<file path="config.mk">
export PLATFORM = ihp-sg13g2
export DESIGN_NAME = axi4_lite_write_manager
export DESIGN_NICKNAME = d
export VERILOG_FILES = /design/src/rtl/axi4_lite_write_manager.sv
export SDC_FILE = /design/constraint.sdc
export NUM_CORES = 1
export LEC_CHECK = 0
export ABC_AREA = 1
export BUFFER_PORTS_ARGS = -buffer_cell sg13g2_buf_2
export CORE_MARGIN = 25
export CORE_UTILIZATION = 54
export DETAILED_ROUTE_END_ITERATION = 12
export PLACE_DENSITY = 0.91
export SLEW_MARGIN = 20
export SYNTH_ARGS = -nofsm -noshare
export SYNTH_HDL_FRONTEND = slang
export SYNTH_SLANG_ARGS = --single-unit
</file>
<file path="constraint.sdc">
create_clock -name clk_i -period 0.9 [get_ports clk_i]
set_input_delay 0.18 -clock clk_i [delete_from_list [all_inputs] [get_ports clk_i]]
set_output_delay 0.18 -clock clk_i [all_outputs]
set_load 0.1 [all_outputs]
</file>
<file path="src/rtl/axi4_lite_write_manager.sv">
// AXI4-Lite write subordinate: buffers one AW and one W beat, pulses register_write_o, then returns B.
// Latency: last AW/W handshake at E -> write strobe E+1 -> BVALID E+2; AW/W stall until the B handshake.
module axi4_lite_write_manager #(
  parameter int ADDRESS_SIZE = 32,
  parameter int DATA_SIZE    = 32,
  parameter int REGISTERS    = 1
) (
  input  logic                      clk_i,
  input  logic                      rst_clk_ni,
  input  logic [ADDRESS_SIZE-1:0]   write_address_i,
  input  logic                      write_address_valid_i,
  output logic                      write_address_ready_o,
  input  logic [DATA_SIZE-1:0]      write_data_i,
  input  logic [DATA_SIZE/8-1:0]    write_strobe_i,
  input  logic                      write_data_valid_i,
  output logic                      write_data_ready_o,
  output logic [1:0]                write_response_o,
  output logic                      write_response_valid_o,
  input  logic                      write_response_ready_i,
  output logic [ADDRESS_SIZE-1:0]   register_address_o,
  output logic [DATA_SIZE-1:0]      register_data_o,
  output logic [DATA_SIZE/8-1:0]    register_strobe_o,
  output logic                      register_write_o
);

  localparam int STRB_W = DATA_SIZE / 8;
  localparam int OFFSET = $clog2(STRB_W);
  localparam logic [ADDRESS_SIZE-1:0] REG_LIMIT = ADDRESS_SIZE'(REGISTERS);

  typedef enum logic [1:0] {COLLECT, WRITE, RESP} state_t;

  state_t                    state_q, state_d;
  logic                      aw_full_q, aw_full_d;
  logic                      w_full_q, w_full_d;
  logic [ADDRESS_SIZE-1:0]   aw_addr_q;
  logic [DATA_SIZE-1:0]      w_data_q;
  logic [STRB_W-1:0]         w_strb_q;
  logic                      aw_hs, w_hs;
  logic [ADDRESS_SIZE-1:0]   word_index;
  logic                      in_range;
  logic                      issue;
  logic                      b_done;
  logic                      bvalid_d;

  assign aw_hs = write_address_valid_i & write_address_ready_o;
  assign w_hs  = write_data_valid_i & write_data_ready_o;

  always_ff @(posedge clk_i or negedge rst_clk_ni) begin
    if (!rst_clk_ni) state_q <= COLLECT;
    else             state_q <= state_d;
  end

  always_comb begin
    state_d = state_q;
    case (state_q)
      COLLECT: if (aw_full_q && w_full_q) state_d = WRITE;
      WRITE:   state_d = RESP;
      RESP:    if (write_response_ready_i) state_d = COLLECT;
      default: state_d = COLLECT;
    endcase
  end

  // Buffers only ever fill in COLLECT: the READYs are low everywhere else.
  always_comb begin
    word_index = aw_addr_q >> OFFSET;
    in_range   = (word_index < REG_LIMIT);
    issue      = (state_q == COLLECT) && aw_full_q && w_full_q;
    b_done     = (state_q == RESP) && write_response_ready_i;
    aw_full_d  = b_done ? 1'b0 : (aw_full_q | aw_hs);
    w_full_d   = b_done ? 1'b0 : (w_full_q | w_hs);
    bvalid_d   = write_response_valid_o;
    if (state_q == WRITE) bvalid_d = 1'b1;
    else if (b_done)      bvalid_d = 1'b0;
  end

  always_ff @(posedge clk_i or negedge rst_clk_ni) begin
    if (!rst_clk_ni) begin
      aw_full_q              <= 1'b0;
      w_full_q               <= 1'b0;
      aw_addr_q              <= '0;
      w_data_q               <= '0;
      w_strb_q               <= '0;
      write_address_ready_o  <= 1'b0;
      write_data_ready_o     <= 1'b0;
      write_response_o       <= 2'b00;
      write_response_valid_o <= 1'b0;
      register_address_o     <= '0;
      register_data_o        <= '0;
      register_strobe_o      <= '0;
      register_write_o       <= 1'b0;
    end else begin
      aw_full_q              <= aw_full_d;
      w_full_q               <= w_full_d;
      write_address_ready_o  <= !aw_full_d;
      write_data_ready_o     <= !w_full_d;
      write_response_valid_o <= bvalid_d;
      register_write_o       <= issue && in_range;
      if (aw_hs) aw_addr_q <= write_address_i;
      if (w_hs) begin
        w_data_q <= write_data_i;
        w_strb_q <= write_strobe_i;
      end
      if (issue) begin
        register_address_o <= word_index;
        register_data_o    <= w_data_q;
        register_strobe_o  <= w_strb_q;
        write_response_o   <= in_range ? 2'b00 : 2'b10;
      end
    end
  end

endmodule

</file>
## Word-level counts from Yosys, hierarchy flattened

Index checks and enable logic that the tools add are counted.
W data, S select, Z words.

- Register bits after elaboration: 144
- Word-level logic and storage cells: 41

- $lt $le $gt $ge: 1
- Muxes and demuxes: 8
- Bitwise logic cells: 4
- Equality and inequality tests: 4
- Reductions and logical operators: 10

Operator list:

| cell | number |
|---|---|
| $lt A30 B1 Y1 const B | 1 |
| $mux W2 | 3 |
| $pmux W2 S3 | 1 |
| $logic_and A1 B1 Y1 | 5 |
| $mux W1 | 4 |
| $ne A2 B2 Y1 const B | 2 |
| $and A1 B1 Y1 | 2 |
| $eq A2 B1 Y1 const B | 1 |
| $eq A2 B2 Y1 const B | 1 |
| $logic_not A1 Y1 | 2 |
| $logic_not A2 Y1 | 1 |
| $or A1 B1 Y1 | 2 |
| $reduce_and A2 Y1 | 1 |
| $reduce_bool A2 Y1 | 1 |

## Depth between registers and ports, before layout

Gate-level depths: netlist (run 1).

- Depth after elaboration: 4
- Gate-level depth with buffers: 8
- Gate-level depth less buffers: 6

## Least setup slack after synthesis (run 1)

Ideal clock, no wire load.

- Path kind: register -> register
- Start: register write_data_ready_o
- End: register w_data_q[9]
- Data required time: 0.774 ns
- Data arrival time: 0.943 ns
- Slack: -0.169 ns
- Cell stages (with the launch flop): 6
- Buffers on the path: 2
- Library setup time: 0.126 ns
- Cell sequence: dfrbpq_1 > nand2_1 > buf_2 > buf_2 > nor2_1 > a21oi_1

- Cells in the longest elaborated chain, start to end: 1

RTL lines:

| element | RTL line | source |
|---|---|---|
| start: declaration | 16 | `output logic write_data_ready_o,` |
| start signal: assignment | 95 | `write_data_ready_o <= !w_full_d;` |
| $and A1 B1 Y1 | 46 | `assign w_hs = write_data_valid_i & write_data_ready_o;` |
| end signal: assignment | 100 | `w_data_q <= write_data_i;` |
| end: declaration | 36 | `logic [DATA_SIZE-1:0] w_data_q;` |

Every way passes these cells.
A chain may end at the register's enable or synchronous reset.

## Final worst setup path (run 1)

- Start: register state_q[1]
- End: register register_data_o[4]

- Cells in the longest elaborated chain, start to end: 3

RTL lines:

| element | RTL line | source |
|---|---|---|
| start: declaration | 32 | `state_t state_q, state_d;` |
| start signal: assignment | 50 | `else state_q <= state_d;` |
| $logic_not A2 Y1 | 67 | `issue = (state_q == COLLECT) && aw_full_q && w_full_q;` |
| $logic_and A1 B1 Y1 (2 in a row) | 67 |  |
| end signal: assignment | 105 | `register_data_o <= w_data_q;` |
| end: declaration | 21 | `output logic [DATA_SIZE-1:0] register_data_o,` |

Every way passes these cells.

==> impl_metrics.yaml, run 1 <==
synthesis:
  ys_warn_count: 1
  synth.distinct_cells: 21
  synth_flop_cell: "dfrbpq_1"
  synth_top_area_share_pct: 64.7
  synth_area_leader_cell: "dfrbpq_1"
  syn_avg_cell_area_um2: 20.2
  seq_area_frac_synth_pct: 64.7
  synth_seq_cells: 141
  syn_inst: 528
  synth.top_cells.by_area: "dfrbpq_1 (65%), nor2_1 (8.8%), a21oi_2 (6.7%)"
  yosys-top-cells-count: "dfrbpq_1 (141), nor2_1 (130), a21oi_1 (70), inv_1 (65), a21oi_2 (49)"
  yosysMostFrequentCell: "dfrbpq_1"
  syn_area_um2: 10700
detailed_routing:
  wl_metal4_um: 1680
  wl_per_cell_um: 36.3
  num_vias: 5219
  dr_wl_metal3_um: 11700
  ant_nets: 0
  post-route-drc-count: 0
  first_pass_iters: 4
  viasPerCell: 6.15
  drtIter0Drc: 406
  wl_metal2_um: 17500
  routed_wirelength_um: 30800
sta:
  fin_ws_ps: -45.3
  rsz0062_at_grt: "yes"
  fin_crit_sh_pct: 105
  slew_headroom_pct: 89.4
  clock.fmax_ghz: 1.06
  worst_pin_slew_ps: 266
  drv_fanout: 1
  clock_skew_ps: 17.3
  drv_slew: 0
  layout_min_cycle_time_ps: 945
  finalSetupTns_ps: -201
  hold_viol_final: 0
  final-setup-viol-count: 10
global_route:
  grt_max_degree: 17
  grt_pass1_wl_um: 39500
  antenna_found_initial: 0
  grt_pass1_vias: 5051
  grt_usage_pct: 9.83
  overflow: 0
setup_path:
  critPathMaxFanout: 8
  r2r_cells: 8
  crit_type: "reg2reg"
  crit_path_cell_trace: "inv_4 > nand2_2 > nor2_2 > buf_8 > buf_16 > buf_8 > nor2_1 > a21oi_1"
  worstSetupStartpointType: "flip-flop"
  reg2reg_from: "state_q[1]$_DFFE_PN0P_"
  endpoint_kind: "flip-flop"
  r2r_end: "register_data_o[4]$_DFFE_PN0P_"
  arrival_ps: 1170
  crit_slowest_cell: "dfrbpq_2"
  cpPeakStageDelay_ps: 190
  crit_top_cell: "buf_8"
  reg2reg_slack_ps: -50
  required_ps: 1130
clocking:
  clock_path_buffers: 3
  htree_levels: 5
  clock-sinks: 141
  clockRootBuffer: "buf_8"
  clkTransAtPathRegs_ps: 30
  cts_tree: "done"
  cts_inserted_buffers: 49
  clk_latency_ps: 370
worst_hold_path:
  hold_class: "in2reg"
  holdPathStages: 3
  hold_path_end: "aw_addr_q[30]$_DFFE_PN0P_"
  min_from: "write_address_i[30]"
die:
  core_area_um2: 19000
  pin_count: 147
  start_util_pct: 56.1
  rows: 36
  tap_cells: 0
  dieArea_um2: 36300
  fp.dieH_um: 191
  dieWidth_um: 191
place:
  dp_hpwl_um: 16900
  pre_cts_slack_ps: -95.8
  gp_congestion: 0.571
  port_buffers: 141
flow_run:
  drv_cap: 0
layout:
  fin_nets: 910
  area_growth_pct: 56.3
  final-seq-area_um2: 7020
  num_antenna_cells: 0
  drive_gt1_share_pct: 45.8
  num-fill-cells: 448
  multiInputGateArea_um2: 2870
  final_util_pct: 87.7
power:
  power_leakage_nw: 382
  ir_drop_v: 0.0280
  powerDensity_nw_per_um2: 2170
status:
  violations: "max-fanout violations, negative setup slack"
  outcome: "finished, violations left"
## timing repair
action,CTS,global route
endpoints found under the hold margin,46,5
setup buffers,0,20
pin swaps,0,2
cloned,0,0
hold buffers,46,5
gates resized for setup,155,115
endpoints found under the setup margin,84,108
## logic make-up after synthesis
group | Yosys count | synth area share [%]
and+or+nand+nor | 152 | 10.7
DFF | 141 | 64.7
AOI/OAI and AO/OA | 120 | 12.7
buffers and inverters | 99 | 9.22
muxes | 15 | 2.55
other | 1 | 0.0680
## placed cells by master, fill, tap and decap left out
cell type / synthesis / layout
inv_1: 65 / 78
nor3_1: 2 / 2
nor2_2: 1 / 24
dlygate4sd3_1: 0 / 51
buf_4: 0 / 12
nand2_1: 8 / 6
dfrbpq_2: 0 / 60
nor2b_1: 1 / 1
buf_8: 8 / 102
nor2_1: 130 / 107
nand2b_2: 1 / 1
a21oi_1: 70 / 68
buf_2: 7 / 91
buf_1: 10 / 41
nor2b_2: 1 / 1
buf_16: 6 / 39
nand3_1: 6 / 6
dfrbpq_1: 141 / 81
o21ai_1: 1 / 1
tielo: 1 / 3
inv_4: 3 / 3
a21oi_2: 49 / 51
nand2_2: 2 / 4
mux2_1: 15 / 15
## flip-flops by register name, indices dropped and copies added, names as in the netlist
name / cells
write_response_valid_o: 1
w_strb_q: 4
write_address_ready_o: 1
register_data_o: 32
register_strobe_o: 4
write_response_o: 1
w_full_q: 1
aw_addr_q: 30
aw_full_q: 1
register_address_o: 30
register_write_o: 1
w_data_q: 32
write_data_ready_o: 1
state_q: 2
## cell type report
| cell class | instances | area share, % |
|---|---|---|
| clock buffers | 49 | 9.02 |
| tie cells | 3 | 0.131 |
| clock inverters | 13 | 0.424 |
| flip-flops and latches | 141 | 42.1 |
| multi-input cells | 287 | 17.2 |
| repair buffers | 287 | 28.8 |
| inverters | 68 | 2.32 |
## worst max-delay path, delay by kind of cell (launching register included)
kind	cells	cell delay (ps)
compound gates	1	100
buf+inv	4	330
simple gates	3	190
flops	1	190
## where the power goes
group	internal [W]	switching, W
logic	0.00604	0.00855
registers	0.0124	0.00141
clock network	0.00531	0.00243
total	0.0237	0.0124
## metrics by stage
step | instance area, µm² | hold slack [ps] | power [W] | instances
6_report | 16700 | 6.05 | 0.0361 | 848
5_1_grt | 16700 | -23.2 | 0.0372 | 848
4_1_cts | 15700 | 0.0769 | 0.0334 | 823
3_5_place_dp | 12300 | 283 | 0.0235 | 715
3_3_place_gp | 12300 | 275 | 0.0231 | 714
2_1_floorplan | 10700 | 269 | 0.0212 | 530
## layer usage
layer   vias to the layer above  global-route usage, %  share of wire, %
Metal2                     2592                   26.7                57
Metal5                        -                      0                 0
Metal1                     2421                      -                 -
Metal3                      206                   13.7                38
Metal4                        0                  0.478               5.5
## worst max-delay path by stage
stage / startpoint / endpoint / slack [ps] / cells after the start
after floorplan: write_data_ready_o$_DFF_PN0_ / w_data_q[9]$_DFFE_PN0P_ / -1 / 5
after global placement: state_q[1]$_DFFE_PN0P_ / register_address_o[15]$_DFFE_PN0P_ / -7 / 7
after detailed placement: rst_clk_ni / register_address_o[16]$_DFFE_PN0P_ / -100 / 4
after CTS: register_data_o[0]$_DFFE_PN0P_ / register_data_o[0] / 0.6 / 1
after global routing: register_address_o[7]$_DFFE_PN0P_ / register_address_o[7] / -70 / 1
final: state_q[1]$_DFFE_PN0P_ / register_data_o[4]$_DFFE_PN0P_ / -50 / 8
No activity file was read; power rests on OpenSTA's default activity.
==> run 2: changes to the inputs <==
--- a/config.mk
+++ b/config.mk
@@ -8,9 +8,10 @@
 export ABC_AREA = 1
 export BUFFER_PORTS_ARGS = -buffer_cell sg13g2_buf_2
 export CORE_MARGIN = 25
-export CORE_UTILIZATION = 54
+export CORE_UTILIZATION = 45
 export DETAILED_ROUTE_END_ITERATION = 12
-export PLACE_DENSITY = 0.91
+export GPL_ROUTABILITY_DRIVEN = 0
+export PLACE_DENSITY = 0.79
 export SLEW_MARGIN = 20
 export SYNTH_ARGS = -nofsm -noshare
 export SYNTH_HDL_FRONTEND = slang
==> run 2 against run 1 <==
The flow still finishes with violations (max-fanout violations, negative setup slack). Final cell count increased by 2.9%. Worst setup slack improved by 19 ps. Total power increased by 1.3%.
==> impl_metrics.yaml, run 2 (same netlist as run 1, synthesis figures left out) <==
clocking:
  clkTransAtPathRegs_ps: 30
  cts_inserted_buffers: 49
  clockRootBuffer: "buf_8"
  htree_levels: 5
  clk_latency_ps: 370
  clock-sinks: 141
  cts_tree: "done"
  clock_path_buffers: 3
setup_path:
  critPathMaxFanout: 8
  endpoint_kind: "flip-flop"
  cp_num_buf_inv: 4
  cpPeakStageDelay_ps: 190
  worstSetupStartpointType: "flip-flop"
  reg2reg_slack_ps: -30
  crit_slowest_cell: "dfrbpq_2"
  critPathTopFamily: "buffers and inverters"
  crit_path_cell_trace: "inv_4 > nand2_2 > nor2_2 > buf_8 > buf_16 > buf_16 > nor2_2 > a21oi_2"
  cp-endpoint: "register_data_o[2]$_DFFE_PN0P_"
  required_ps: 1140
  arrival_ps: 1170
  r2r_cells: 8
  worstSetupStartpoint: "state_q[0]$_DFFE_PN0P_"
  reg2reg_from: "state_q[0]$_DFFE_PN0P_"
  cp.depth: 8
  crit_type: "reg2reg"
  r2r_end: "register_data_o[2]$_DFFE_PN0P_"
sta:
  clock.fmax_ghz: 1.08
  worst_pin_slew_ps: 273
  clock_skew_ps: 6.80
  holdWs_ps: 15.5
  drv_slew: 0
  fin_ws_ps: -26.1
  fin_crit_sh_pct: 103
  drv_fanout: 1
  slew_headroom_pct: 89.1
  rsz0062_at_grt: "yes"
  final-setup-viol-count: 18
  hold_viol_final: 0
  layout_min_cycle_time_ps: 926
global_route:
  grt_pass1_wl_um: 38500
  grt_usage_pct: 8.28
  antenna_found_initial: 0
  grt_pass1_vias: 5020
  overflow: 0
  grt_max_degree: 17
power:
  powerDensity_nw_per_um2: 2100
  ir_drop_v: 0.0177
  power_leakage_nw: 594
detailed_routing:
  wl_metal4_um: 654
  ant_nets: 0
  wl_per_cell_um: 31.5
  dr_wl_metal3_um: 10500
  routed_wirelength_um: 27500
  post-route-drc-count: 0
  num_vias: 4810
  top_layer: "Metal5"
  wl_metal2_um: 16300
  first_pass_iters: 4
  viasPerCell: 5.51
  drtIter0Drc: 294
worst_hold_path:
  min_from: "write_data_i[28]"
  holdPathStages: 3
  hold_class: "in2reg"
layout:
  drive_gt1_share_pct: 47.8
  area_growth_pct: 63.2
  num-fill-cells: 816
  reg_top3: "register_data_o: 32 flops, w_data_q: 32 flops"
  final_common_cell: "buf_8"
  multiInputGateArea_um2: 2910
  final_util_pct: 75.2
  mostFrequentLayoutCells: "buf_8 (107), nor2_1 (105), buf_2 (90)"
  final-seq-area_um2: 7040
  num_antenna_cells: 0
  fin_nets: 935
flow_run:
  drv_cap: 0
die:
  core_area_um2: 23200
  start_util_pct: 46.1
  dieArea_um2: 41600
  rows: 40
  pin_count: 147
  fp.dieH_um: 204
  dieWidth_um: 204
  tap_cells: 0
status:
  violations: "max-fanout violations, negative setup slack"
  outcome: "finished, violations left"
place:
  port_buffers: 141
  dp_hpwl_um: 16700
==> run 2: cell types whose count changed in the layout (fill, tap and decap cells not counted), sizes merged <==
cell,previous run,this run
buf,285,299
dlygate4sd3,51,62
==> run 2: worst min-delay path by stage <==
| stage | slack [ps] | to |
|---|---|---|
| detailed placement | 280 | register_data_o[9]$_DFFE_PN0P_ |
| CTS | 3 | w_data_q[28]$_DFFE_PN0P_ |
| global placement | 280 | register_data_o[7]$_DFFE_PN0P_ |
| finish | 20 | w_data_q[28]$_DFFE_PN0P_ |
| floorplan | 270 | w_data_q[1]$_DFFE_PN0P_ |
| global route | 4 | aw_addr_q[30]$_DFFE_PN0P_ |
==> run 2: where the power goes <==
group          switching, W  internal [W]
Clock               0.00234       0.00531
Combinational       0.00836       0.00688
Sequential          0.00129        0.0124
Total                0.0120        0.0246
==> run 2: timing repair <==
item                                    4_1_cts  5_1_grt
setup buffers                                 5       24
endpoints found under the setup margin       98      136
hold endpoints to repair                     60        2
gates resized for setup                     197      112
hold buffers                                 60        2
pin swaps                                     2        3
==> run 2: per-stage QoR <==
step                      cells  setup slack, ps  area [µm²]  power, W  TNS [ps]
after floorplan             530            -1.03       10700    0.0212     -1.03
after global placement      717            -4.50       12400    0.0233     -8.64
after detailed placement    720             -104       12400    0.0236     -1340
after CTS                   847            -37.2       16400    0.0344      -289
after global routing        873            -68.7       17400    0.0379     -2590
final                       873            -26.1       17400    0.0366      -181
==> run 2: final cells by class <==
cell class                 count  area share, %
multi-input combinational    287           16.7
timing repair buffer         312           31.5
sequential                   141           40.4
clock inverter                13          0.406
tie                            3          0.125
clock buffer                  49           8.64
inverter                      68           2.22
==> run 2: metal layers <==
layer / track usage (%) / up-vias
Metal5: 0 / -
Metal4: 0.105 / 2
Metal3: 11.8 / 89
Metal2: 22.5 / 2247
Metal1: - / 2472
==> run 2: worst register-to-register path, stage by stage (launching register included) <==
cell and delay (ps):
dfrbpq_2 190, inv_4 30, nand2_2 60, nor2_2 130, buf_8 140, buf_16 90, buf_16 70, nor2_2 30
a21oi_2 60
